--- config.mk ---
export PLATFORM = ihp-sg13g2
export DESIGN_NAME = mem_burst_master
export DESIGN_NICKNAME = d
export VERILOG_FILES = /design/src/rtl/mem_burst_master.sv
export SDC_FILE = /design/constraint.sdc
export NUM_CORES = 1
export LEC_CHECK = 0
export BUFFER_PORTS_ARGS = -buffer_cell sg13g2_buf_2
export CORE_UTILIZATION = 60
export CTS_CLUSTER_DIAMETER = 30
export DETAILED_ROUTE_END_ITERATION = 6
export PLACE_DENSITY = 0.92
export SYNTH_ARGS = -nofsm -noshare
export SYNTH_HDL_FRONTEND = slang
export SYNTH_SLANG_ARGS = --single-unit
--- constraint.sdc ---
create_clock -name clk -period 2.1 [get_ports clk]
set_clock_uncertainty 0.05 [all_clocks]
set_input_delay 0.315 -clock clk [delete_from_list [all_inputs] [get_ports clk]]
set_output_delay 0.315 -clock clk [all_outputs]
set_load 0.01 [all_outputs]
--- src/rtl/mem_burst_master.sv ---
// mem_burst_master: one-at-a-time cache-line fill/writeback initiator over mem_itf, BURST_LEN beats paced by mem_resp.
module mem_burst_master #(
  parameter int BURST_LEN        = 4,
  parameter int CACHE_LINE_WIDTH = 128,
  parameter int TIMEOUT          = 1024
) (
  input  logic                        clk,
  input  logic                        rst,
  input  logic                        req_valid,
  output logic                        req_ready,
  input  logic                        req_write,
  input  logic [31:0]                 req_addr,
  input  logic [CACHE_LINE_WIDTH-1:0] req_wline,
  output logic                        rsp_valid,
  output logic                        rsp_err,
  output logic [CACHE_LINE_WIDTH-1:0] rsp_rline,
  output logic                        mem_read,
  output logic                        mem_write,
  output logic [31:0]                 mem_address,
  output logic [31:0]                 mem_wdata,
  output logic [3:0]                  mem_byte_enable,
  input  logic [31:0]                 mem_rdata,
  input  logic                        mem_resp
);
  localparam int BW     = CACHE_LINE_WIDTH / BURST_LEN;
  localparam int BEAT_W = $clog2(BURST_LEN) + 1;
  localparam int TCNT_W = $clog2(TIMEOUT) + 1;
  typedef enum logic [1:0] {IDLE, BUSY, RESP} state_t;
  state_t state_q, state_d;
  logic wr_q, wr_d, err_q, err_d;
  logic [31:0] addr_q, addr_d;
  logic [CACHE_LINE_WIDTH-1:0] wline_q, wline_d, rbuf_q, rbuf_d, rline_q, rline_d;
  logic [BEAT_W-1:0] beat_q, beat_d;
  logic [TCNT_W-1:0] tcnt_q, tcnt_d;
  always_ff @(posedge clk) begin
    if (rst) begin
      state_q <= IDLE;
      wr_q    <= 1'b0;
      err_q   <= 1'b0;
      addr_q  <= '0;
      wline_q <= '0;
      rbuf_q  <= '0;
      rline_q <= '0;
      beat_q  <= '0;
      tcnt_q  <= '0;
    end else begin
      state_q <= state_d;
      wr_q    <= wr_d;
      err_q   <= err_d;
      addr_q  <= addr_d;
      wline_q <= wline_d;
      rbuf_q  <= rbuf_d;
      rline_q <= rline_d;
      beat_q  <= beat_d;
      tcnt_q  <= tcnt_d;
    end
  end
  always_comb begin
    state_d = state_q;
    wr_d    = wr_q;
    err_d   = err_q;
    addr_d  = addr_q;
    wline_d = wline_q;
    rbuf_d  = rbuf_q;
    rline_d = rline_q;
    beat_d  = beat_q;
    tcnt_d  = tcnt_q;
    unique case (state_q)
      IDLE: if (req_valid) begin
        state_d = BUSY;
        wr_d    = req_write;
        err_d   = 1'b0;
        addr_d  = req_addr & ~32'(CACHE_LINE_WIDTH / 8 - 1);
        wline_d = req_wline;
        beat_d  = '0;
        tcnt_d  = '0;
      end
      BUSY: if (mem_resp) begin
        rbuf_d = (rbuf_q & ~(CACHE_LINE_WIDTH'({BW{1'b1}}) << (BW * beat_q)))
               | (CACHE_LINE_WIDTH'(mem_rdata) << (BW * beat_q));
        beat_d = beat_q + 1'b1;
        tcnt_d = '0;
        if (beat_q == BEAT_W'(BURST_LEN - 1)) begin
          state_d = RESP;
          // publish the whole line in the same edge that raises rsp_valid
          rline_d = wr_q ? rline_q : rbuf_d;
        end
      end else if (tcnt_q == TCNT_W'(TIMEOUT - 1)) begin
        state_d = RESP;
        err_d   = 1'b1;
      end else begin
        tcnt_d = tcnt_q + 1'b1;
      end
      RESP: state_d = IDLE;
      default: state_d = IDLE;
    endcase
  end
  always_comb begin
    req_ready       = state_q == IDLE;
    rsp_valid       = state_q == RESP;
    rsp_err         = state_q == RESP && err_q;
    rsp_rline       = rline_q;
    mem_read        = state_q == BUSY && !wr_q;
    mem_write       = state_q == BUSY && wr_q;
    mem_address     = addr_q;
    mem_wdata       = BW'(wline_q >> (BW * beat_q));
    mem_byte_enable = 4'hF;
  end
endmodule
==> results of run 1 <==
-- cells by family (layout without fill, tap and decap cells) --
group / Yosys count / in the layout / share of synthesized area, %
simple gates: 1026 / 1026 / 23.59
flops: 398 / 398 / 53.86
compound gates: 376 / 376 / 9.527
buf+inv: 251 / 910 / 7.929
mux: 65 / 65 / 5.022
other cells: 2 / 406 / 0.04009
xor+xnor: 1 / 1 / 0.04009
-- layout make-up --
cell class,count,share of cell area (%)
timing repair buffer,686,12.02
multi-input combinational,1468,28.11
sequential,398,39.66
clock buffer,156,13.24
inverter,9,0.09965
clock inverter,59,0.8673
tie,406,5.994
-- synth_stat cells --
cell type | instances | share of area [%]
nand3b_1 | 34 | 1.2
tielo | 1 | 0.020
a21o_1 | 1 | 0.035
nor4_1 | 1 | 0.030
nand2_1 | 580 | 12
a221oi_1 | 5 | 0.20
or3_1 | 3 | 0.11
inv_1 | 9 | 0.14
nor3_1 | 40 | 1.0
xnor2_1 | 1 | 0.040
or2_1 | 5 | 0.13
a21oi_1 | 298 | 7.5
tiehi | 1 | 0.020
buf_4 | 33 | 1.3
nor2_2 | 1 | 0.030
mux2_1 | 33 | 1.7
and3_1 | 64 | 2.2
nand4_1 | 3 | 0.090
nor4_2 | 1 | 0.060
nor2_1 | 74 | 1.5
mux4_1 | 32 | 3.4
nor3_2 | 1 | 0.045
dfrbpq_1 | 398 | 54
nand2b_1 | 71 | 1.8
nand2b_2 | 1 | 0.040
a21oi_2 | 1 | 0.040
nand3_1 | 103 | 2.6
a22oi_1 | 1 | 0.030
buf_1 | 106 | 2.1
buf_2 | 59 | 1.5
o21ai_1 | 70 | 1.8
buf_8 | 44 | 2.9
and2_1 | 3 | 0.075
nor2b_1 | 38 | 0.95
and4_1 | 3 | 0.12
-- per-layer routing --
metal / vias up / part of all wire, % / GRT usage [%]
Metal4: 30 / 12 / 2.643
Metal3: 1696 / 38 / 23.32
Metal1: 9044 / - / -
Metal5: - / 0.13 / 0.04429
Metal2: 9943 / 50 / 46.55
-- metrics by stage --
stage | cell area, sq um | setup slack, ns | utilization, % | std cells
finish | 49160 | 0.1149 | 82.85 | 3182
global route | 49160 | 0.03635 | 82.85 | 3182
CTS | 49020 | 0.006811 | 82.61 | 3174
global placement | 41900 | 0.2772 | 70.62 | 2948
detailed placement | 41910 | 0.2039 | 70.63 | 2949
floorplan | 39130 | 0.8160 | - | 2523
-- sequential cells by signal, summed over array words and instances, names as in the netlist --
register / flops
mem_address: 28
rsp_rline: 128
beat_q: 3
err_q: 1
wr_q: 1
state_q: 2
rbuf_q: 96
wline_q: 128
tcnt_q: 11
-- timing repair --
action	in CTS	in global routing
hold buffers	10	8
gates resized for setup	4	5
endpoints found under the setup margin	16	12
endpoints found under the hold margin	10	8
setup buffers	0	0
-- worst min path at each step --
stage | slack [ns] | end
after global placement | 0.23 | tcnt_q[10]
final | 0.03 | wline_q[123]
after floorplan | 0.22 | tcnt_q[10]
after detailed placement | 0.24 | tcnt_q[10]
after CTS | 0.002 | wline_q[6]
after global routing | -0.01 | wline_q[96]
-- report_power, final --
group,switching [uW],total (uW),internal (uW)
Combinational,750,1170,423
Sequential,97.5,10600,10500
Clock,3760,13700,9980
-- critical path, stage by stage (launching register included) --
cell and delay [ns]:
dfrbpq_1 0.27, buf_1 0.18, buf_2 0.24, mux4_1 0.21, nor2b_1 0.18, buf_2 0.13
==> impl_metrics.json, run 1 <==
{
  "ir_worst_vdd_uv": 10950,
  "fin_crit_sh_pct": 94.53,
  "wl_metal4_microns": 13470,
  "portBuffers": 385,
  "total_power_uw": 25560,
  "wire_per_inst_microns": 34.58,
  "hold_viol_final": 0,
  "worstPathArrival_ns": 1.62,
  "crit_start": "beat_q[1]",
  "fillers": 1790,
  "die_width_microns": 280.6,
  "core.rowCount": 64,
  "hpwl_microns": 68500,
  "grt-ovfl-total": 0,
  "final_common_cell": "nand2_1",
  "max_slew_margin_pct": 80.25,
  "r2r_cells": 7,
  "ant_nets": 0,
  "ff2ff_setup_slack_ns": 0.19,
  "min_from": "req_wline[123]",
  "rsz0062_at_grt": "false",
  "tightest_slew_ns": 0.4953,
  "numClockSinks": 398,
  "dieHeight_microns": 280.6,
  "r2r-start": "state_q[0]",
  "finalSetupViolations": 0,
  "whs_path_depth": 3,
  "p_leak_uw": 1.117,
  "cts_tree": "built",
  "yosysWarnings": 1,
  "timing.hold.ws_ns": 0.03126,
  "firstDrtPassIters": 5,
  "grt_pass1_vias": 19448,
  "start_util_pct": 61.01,
  "drive_gt1_share_pct": 19.14,
  "grt_max_degree": 17,
  "num_vias": 20713,
  "area_delta_synth_final_pct": 35.80,
  "die_area_sq_mm": 0.07876,
  "antenna_found_initial": 0,
  "cap_violations": 0,
  "multiInputGateArea_sq_mm": 0.01382,
  "holdCritPathClass": "input pin to flip-flop",
  "wl_metal2_microns": 54790,
  "cts_buffers": 124,
  "insertion_delay_ns": 0.42,
  "critPathLaunchType": "flip-flop",
  "clockBufferDepth": 3,
  "netlist_instances": 2119,
  "seq_area_frac_synth_pct": 53.86,
  "grt_pass1_wl_microns": 157000,
  "synth_area_sq_mm": 0.03620,
  "path_class": "flip-flop to primary output",
  "crit_end": "mem_wdata[0]",
  "powerDensity_mw_per_mm2": 519.9,
  "num_io_pins": 398,
  "diodes": 0,
  "status": "finished with violations",
  "drv_fanout": 1,
  "cp_data_required_time_ns": 1.74,
  "post-route-drc-count": 0,
  "core-area_sq_mm": 0.05934,
  "path_max_fanout": 8,
  "track_usage_pct": 17.49,
  "violations": "fanout limit",
  "fin_tns_setup_ns": 0,
  "path_clk_slew_ns": 0.02,
  "drtIter0Drc": 2240,
  "taps": 0,
  "gp_congestion": 0.6357,
  "wl_metal3_microns": 41630,
  "nets": 3290,
  "finalWirelength_microns": 110000,
  "r2r-end": "rsp_rline[71]",
  "fmax_mhz": 503.8,
  "period_needed_ns": 1.985,
  "htreeDepth": 4,
  "seqCellArea_sq_mm": 0.01950,
  "cts-root-buf": "buf_8",
  "layout_common_cells": "nand2_1, buf_2, tiehi, dfrbpq_1, a21oi_1",
  "maxSlewViolCount": 0,
  "crit_path_end_kind": "primary output",
  "syn_area_per_cell_sq_um": 17.08,
  "synth.distinct_cells": 35,
  "yosys_register_bits": 398,
  "drt-vias-per-instance": 6.509
}
(Power assumes the default switching activity.)
==> run 2, diff against run 1 <==
--- a/config.mk
+++ b/config.mk
@@ -10,6 +10,8 @@
 export CTS_CLUSTER_DIAMETER = 30
 export DETAILED_ROUTE_END_ITERATION = 6
 export PLACE_DENSITY = 0.92
+export REMOVE_ABC_BUFFERS = 1
 export SYNTH_ARGS = -nofsm -noshare
 export SYNTH_HDL_FRONTEND = slang
 export SYNTH_SLANG_ARGS = --single-unit
+export TNS_END_PERCENT = 30
==> run 2 against run 1 <==
  * The run still ends with fanout limit unresolved
  * Largest cell class unchanged
  * First-iteration DRC count rose by 14%
  * Non-clock buffer count down 3
  * Largest power group unchanged
  * Cell count down 0.38%
  * Critical path depth did not move
  * Worst hold slack worse by 0.00069 ns
  * Highest routed layer unchanged
==> impl_metrics.json, run 2 (same netlist as run 1, synthesis figures left out) <==
{
  "p_leak_uw": 1.125,
  "wl_metal2_microns": 54340,
  "violations": "fanout limit",
  "core.rowCount": 64,
  "grt-ovfl-total": 0,
  "path_clk_slew_ns": 0.02,
  "tightest_slew_ns": 0.3218,
  "post-route-drc-count": 0,
  "finalWirelength_microns": 113400,
  "status": "finished with violations",
  "grt_max_degree": 17,
  "cp_slowest_stage_delay_ns": 0.25,
  "drt-vias-per-instance": 6.690,
  "drtIter0Drc": 2560,
  "wl_metal3_microns": 43010,
  "track_usage_pct": 18.03,
  "area_delta_synth_final_pct": 35.42,
  "layout_common_cells": "nand2_1, buf_2, tiehi, dfrbpq_1, a21oi_1",
  "cap_violations": 0,
  "path_max_fanout": 8,
  "dp_slack_ns": 0.2002,
  "num_vias": 21208,
  "whs_path_depth": 3,
  "start_util_pct": 61.01,
  "crit_top_cell": "buf_1",
  "core-area_sq_mm": 0.05934,
  "r2r-end": "rsp_rline[3]",
  "ir_worst_vdd_uv": 10740,
  "firstDrtPassIters": 5,
  "powerDensity_mw_per_mm2": 516.8,
  "final_common_cell": "nand2_1",
  "drive_gt1_share_pct": 19.21,
  "timing.hold.ws_ns": 0.03057,
  "ff2ff_setup_slack_ns": 0.20,
  "num_io_pins": 398,
  "clockBufferDepth": 3,
  "htreeDepth": 4,
  "cts_buffers": 120,
  "ant_nets": 0,
  "insertion_delay_ns": 0.42,
  "finalSetupViolations": 0,
  "path_cells": "buf_1, buf_1, buf_1, nor2b_1, buf_2",
  "diodes": 0,
  "taps": 0,
  "hpwl_microns": 65990,
  "die_area_sq_mm": 0.07876,
  "holdCritPathClass": "input pin to flip-flop",
  "numClockSinks": 398,
  "grt_pass1_wl_microns": 161600,
  "cp_data_required_time_ns": 1.74,
  "fin_ws_ns": 0.07173,
  "grt_pass1_vias": 20019,
  "die_width_microns": 280.6,
  "r2r_cells": 9,
  "fin_crit_sh_pct": 96.58,
  "critPathLaunchType": "flip-flop",
  "cts-root-buf": "buf_8",
  "min_from": "req_wline[127]",
  "critPathSlowestCell": "buf_1",
  "period_needed_ns": 2.028,
  "fin_util_pct": 82.62,
  "dieHeight_microns": 280.6,
  "nets": 3283,
  "hold_viol_final": 0,
  "cts_tree": "built",
  "wl_metal4_microns": 15260,
  "total_power_uw": 25340,
  "maxSlewViolCount": 0,
  "gp_congestion": 0.6210,
  "fmax_mhz": 493.0,
  "drv_fanout": 1,
  "r2r-start": "beat_q[2]",
  "portBuffers": 385,
  "max_slew_margin_pct": 87.17,
  "wire_per_inst_microns": 35.78,
  "dpl-instance-area_sq_mm": 0.04193,
  "antenna_found_initial": 0,
  "worstPathArrival_ns": 1.66,
  "path_class": "flip-flop to primary output",
  "worstHoldEndpoint": "wline_q[127]",
  "final_area_sq_mm": 0.04903,
  "crit_path_end_kind": "primary output",
  "fillers": 1810
}
==> run 2: cell type report <==
type	count	area, sq um	area share [%]
clock buffers	152	6394	13.04
tie cells	406	2947	6.010
clock inverters	54	373.8	0.7624
inverters	9	48.99	0.09993
flip-flops and latches	398	19500	39.77
repair buffers	683	5940	12.12
multi-input cells	1468	13820	28.20
==> run 2: repair_timing <==
item / 4_1_cts / 5_1_grt
endpoints found under the setup margin: 21 / 23
setup buffers: 0 / 0
gates resized for setup: 6 / 8
hold buffers: 10 / 7
hold endpoints to repair: 10 / 7
==> run 2: where the power goes <==
group / total (uW) / switching, uW / internal (uW)
logic: 1190 / 764 / 424
registers: 10600 / 105 / 10500
clock network: 13500 / 3710 / 9790
==> run 2: metrics by stage <==
stage | TNS [ns] | instances
floorplan | -584.84 | 2281
global placement | 0 | 2946
detailed placement | 0 | 2947
CTS | 0 | 3163
global route | -0.03986 | 3170
finish | 0 | 3170
==> run 2: critical path: cells and delay by family (launching register included) <==
| family | cells | cell delay (ns) |
|---|---|---|
| DFF | 1 | 0.24 |
| and+or+nand+nor | 1 | 0.16 |
| buffers and inverters | 4 | 0.84 |
==> run 2: worst max-delay path by stage <==
stage	start	endpoint	slack [ns]	cells after the start
5_1_grt	beat_q[1]	mem_wdata[17]	-0.04	6
4_1_cts	beat_q[0]	mem_wdata[10]	0.007	5
3_5_place_dp	mem_resp	rsp_rline[102]	0.20	8
3_3_place_gp	beat_q[0]	mem_wdata[13]	0.32	5
6_report	beat_q[2]	mem_wdata[16]	0.07	5
2_1_floorplan	beat_q[1]	rbuf_q[0]	-2.30	4
==> run 2: layer usage <==
metal | part of all wire (%) | vias up | global-route usage (%)
Metal5 | 0.72 | - | 0.2481
Metal4 | 13 | 86 | 3.234
Metal3 | 38 | 1993 | 24.21
Metal2 | 48 | 10101 | 47.03
Metal1 | - | 9028 | -
==> run 3, diff against run 2 <==
--- a/config.mk
+++ b/config.mk
@@ -5,7 +5,7 @@
 export SDC_FILE = /design/constraint.sdc
 export NUM_CORES = 1
 export LEC_CHECK = 0
-export BUFFER_PORTS_ARGS = -buffer_cell sg13g2_buf_2
+export BUFFER_PORTS_ARGS = -buffer_cell sg13g2_buf_4
 export CORE_UTILIZATION = 60
 export CTS_CLUSTER_DIAMETER = 30
 export DETAILED_ROUTE_END_ITERATION = 6
==> run 3 against run 2 <==
  * The flow still finishes with violations (fanout limit)
  * Non-clock buffer count fell by 3
  * Clock-buffer cell count is 8 higher
  * Sequential cell count did not move
  * Cell area increased by 4.9%
  * Highest routed layer unchanged
  * Clock power up 5%
  * Total power increased by 3.2%
  * Maximum frequency is 1.4% lower
==> impl_metrics.json, run 3 (same netlist as run 1, synthesis figures left out) <==
{
  "status": "finished with violations",
  "violations": "fanout limit",
  "internal_power_uw": 21360,
  "cap_violations": 0,
  "path_clk_slew_ns": 0.02,
  "start_util_pct": 61.01,
  "dp_cells": 2942,
  "swShare_pct": 18.31,
  "ant_nets": 0,
  "layout_common_cells": "nand2_1, tiehi, dfrbpq_1, buf_4, a21oi_1",
  "finalSetupViolations": 0,
  "drtIter0Drc": 2383,
  "taps": 0,
  "hold_viol_final": 0,
  "insertion_delay_ns": 0.41,
  "wire_per_inst_microns": 37.06,
  "fin_crit_sh_pct": 98.00,
  "post-route-drc-count": 0,
  "grt_pass1_vias": 19996,
  "multiInputGateArea_sq_mm": 0.01382,
  "path_class": "flip-flop to primary output",
  "holdCritPathClass": "input pin to flip-flop",
  "dieHeight_microns": 280.6,
  "ff2ff_setup_slack_ns": 0.18,
  "final_common_cell": "nand2_1",
  "drt-vias-per-instance": 6.648,
  "clockBufferDepth": 3,
  "drive_gt1_share_pct": 19.20,
  "powerDensity_mw_per_mm2": 508.7,
  "nets": 3284,
  "fillers": 1596,
  "max_slew_margin_pct": 77.88,
  "cp_data_required_time_ns": 1.74,
  "ir_worst_vdd_uv": 9991,
  "num_vias": 21122,
  "grt-ovfl-total": 0,
  "layout.cells.non_filler": 3177,
  "diodes": 0,
  "fmax_mhz": 485.9,
  "finalWirelength_microns": 117700,
  "die_area_sq_mm": 0.07876,
  "seqCellArea_sq_mm": 0.01950,
  "htreeDepth": 4,
  "tightest_slew_ns": 0.5547,
  "critPathLaunchType": "flip-flop",
  "fin_tns_setup_ns": 0,
  "num_io_pins": 398,
  "worstPathArrival_ns": 1.69,
  "area_delta_synth_final_pct": 42.00,
  "path_max_fanout": 8,
  "numClockSinks": 398,
  "drv_fanout": 1,
  "period_needed_ns": 2.058,
  "crit_path_end_kind": "primary output",
  "hpwl_microns": 66460,
  "cts-root-buf": "buf_8",
  "core-area_sq_mm": 0.05934,
  "die_width_microns": 280.6,
  "cts_buffers": 124,
  "antenna_found_initial": 0,
  "portBuffers": 385,
  "grt_max_degree": 17,
  "p_switching_uw": 4788,
  "track_usage_pct": 18.64,
  "gp_congestion": 0.6257,
  "seqPwrFrac_pct": 40.7,
  "p_clk_share_pct": 54.2,
  "grt_pass1_wl_microns": 166100,
  "maxSlewViolCount": 0,
  "p_leak_uw": 1.052,
  "firstDrtPassIters": 5,
  "cts_tree": "built",
  "core.rowCount": 64,
  "power_frac_comb_pct": 5.1
}
==> run 3: cell count changes in the layout (fill, tap and decap cells not counted), sizes merged <==
cell and delta:
buf +3, dlygate4sd3 +2, inv +2
==> run 3: stage by stage <==
stage	hold WS (ns)	power [uW]	area [sq um]	utilization (%)	worst slack, ns
6_report	0.02592	26150	51410	86.63	0.04208
5_1_grt	-0.002690	26530	51410	86.63	-0.04175
4_1_cts	0.00009373	25870	51300	86.45	0.005550
3_5_place_dp	0.2356	11800	43940	74.06	0.1823
3_3_place_gp	0.2318	11750	43940	74.06	0.2665
2_1_floorplan	0.2185	11210	36310	-	-2.300
==> run 3: worst max-delay path, stage by stage, from the launching register on <==
cell	delay, ns
dfrbpq_1	0.28
buf_2	0.22
buf_2	0.23
mux4_1	0.22
nor2b_1	0.17
buf_4	0.15
==> run 3: area by class of cell <==
cell class	count	share of cell area [%]
Sequential cell	398	37.93
Multi-Input combinational cell	1468	26.88
Timing Repair Buffer	680	15.50
Tie cell	406	5.732
Clock buffer	160	13.06
Clock inverter	56	0.7977
Inverter	9	0.09530
==> run 3: final timing paths <==
check / start / endpoint / depth (start not counted)
max: beat_q[0] / mem_wdata[1] / 5
min: req_addr[8] / mem_address[8] / 3
max reg2reg: beat_q[0] / rbuf_q[37] / 7
min reg2reg: rbuf_q[50] / rbuf_q[50] / 2
==> run 3: repair_timing <==
action / in CTS / in global routing
hold buffers: 13 / 6
endpoints found under the setup margin: 24 / 20
setup buffers: 0 / 0
resized for setup: 7 / 5
hold endpoints to repair: 13 / 6
==> run 3: power by group through the flow <==
stage          Combinational [uW]  Clock, uW  Sequential, uW
2_1_floorplan                 526          0           10700
3_3_place_gp                 1070          0           10700
3_5_place_dp                 1110          0           10700
4_1_cts                      1200      14000           10600
5_1_grt                      1390      14500           10700
6_report                     1330      14200           10600
==> run 3: routing by layer <==
| layer | wire (microns) | track usage (%) |
|---|---|---|
| Metal2 | 56210 | 49.03 |
| Metal3 | 45670 | 25.50 |
| Metal4 | 15430 | 2.670 |
| Metal5 | 429 | 0 |
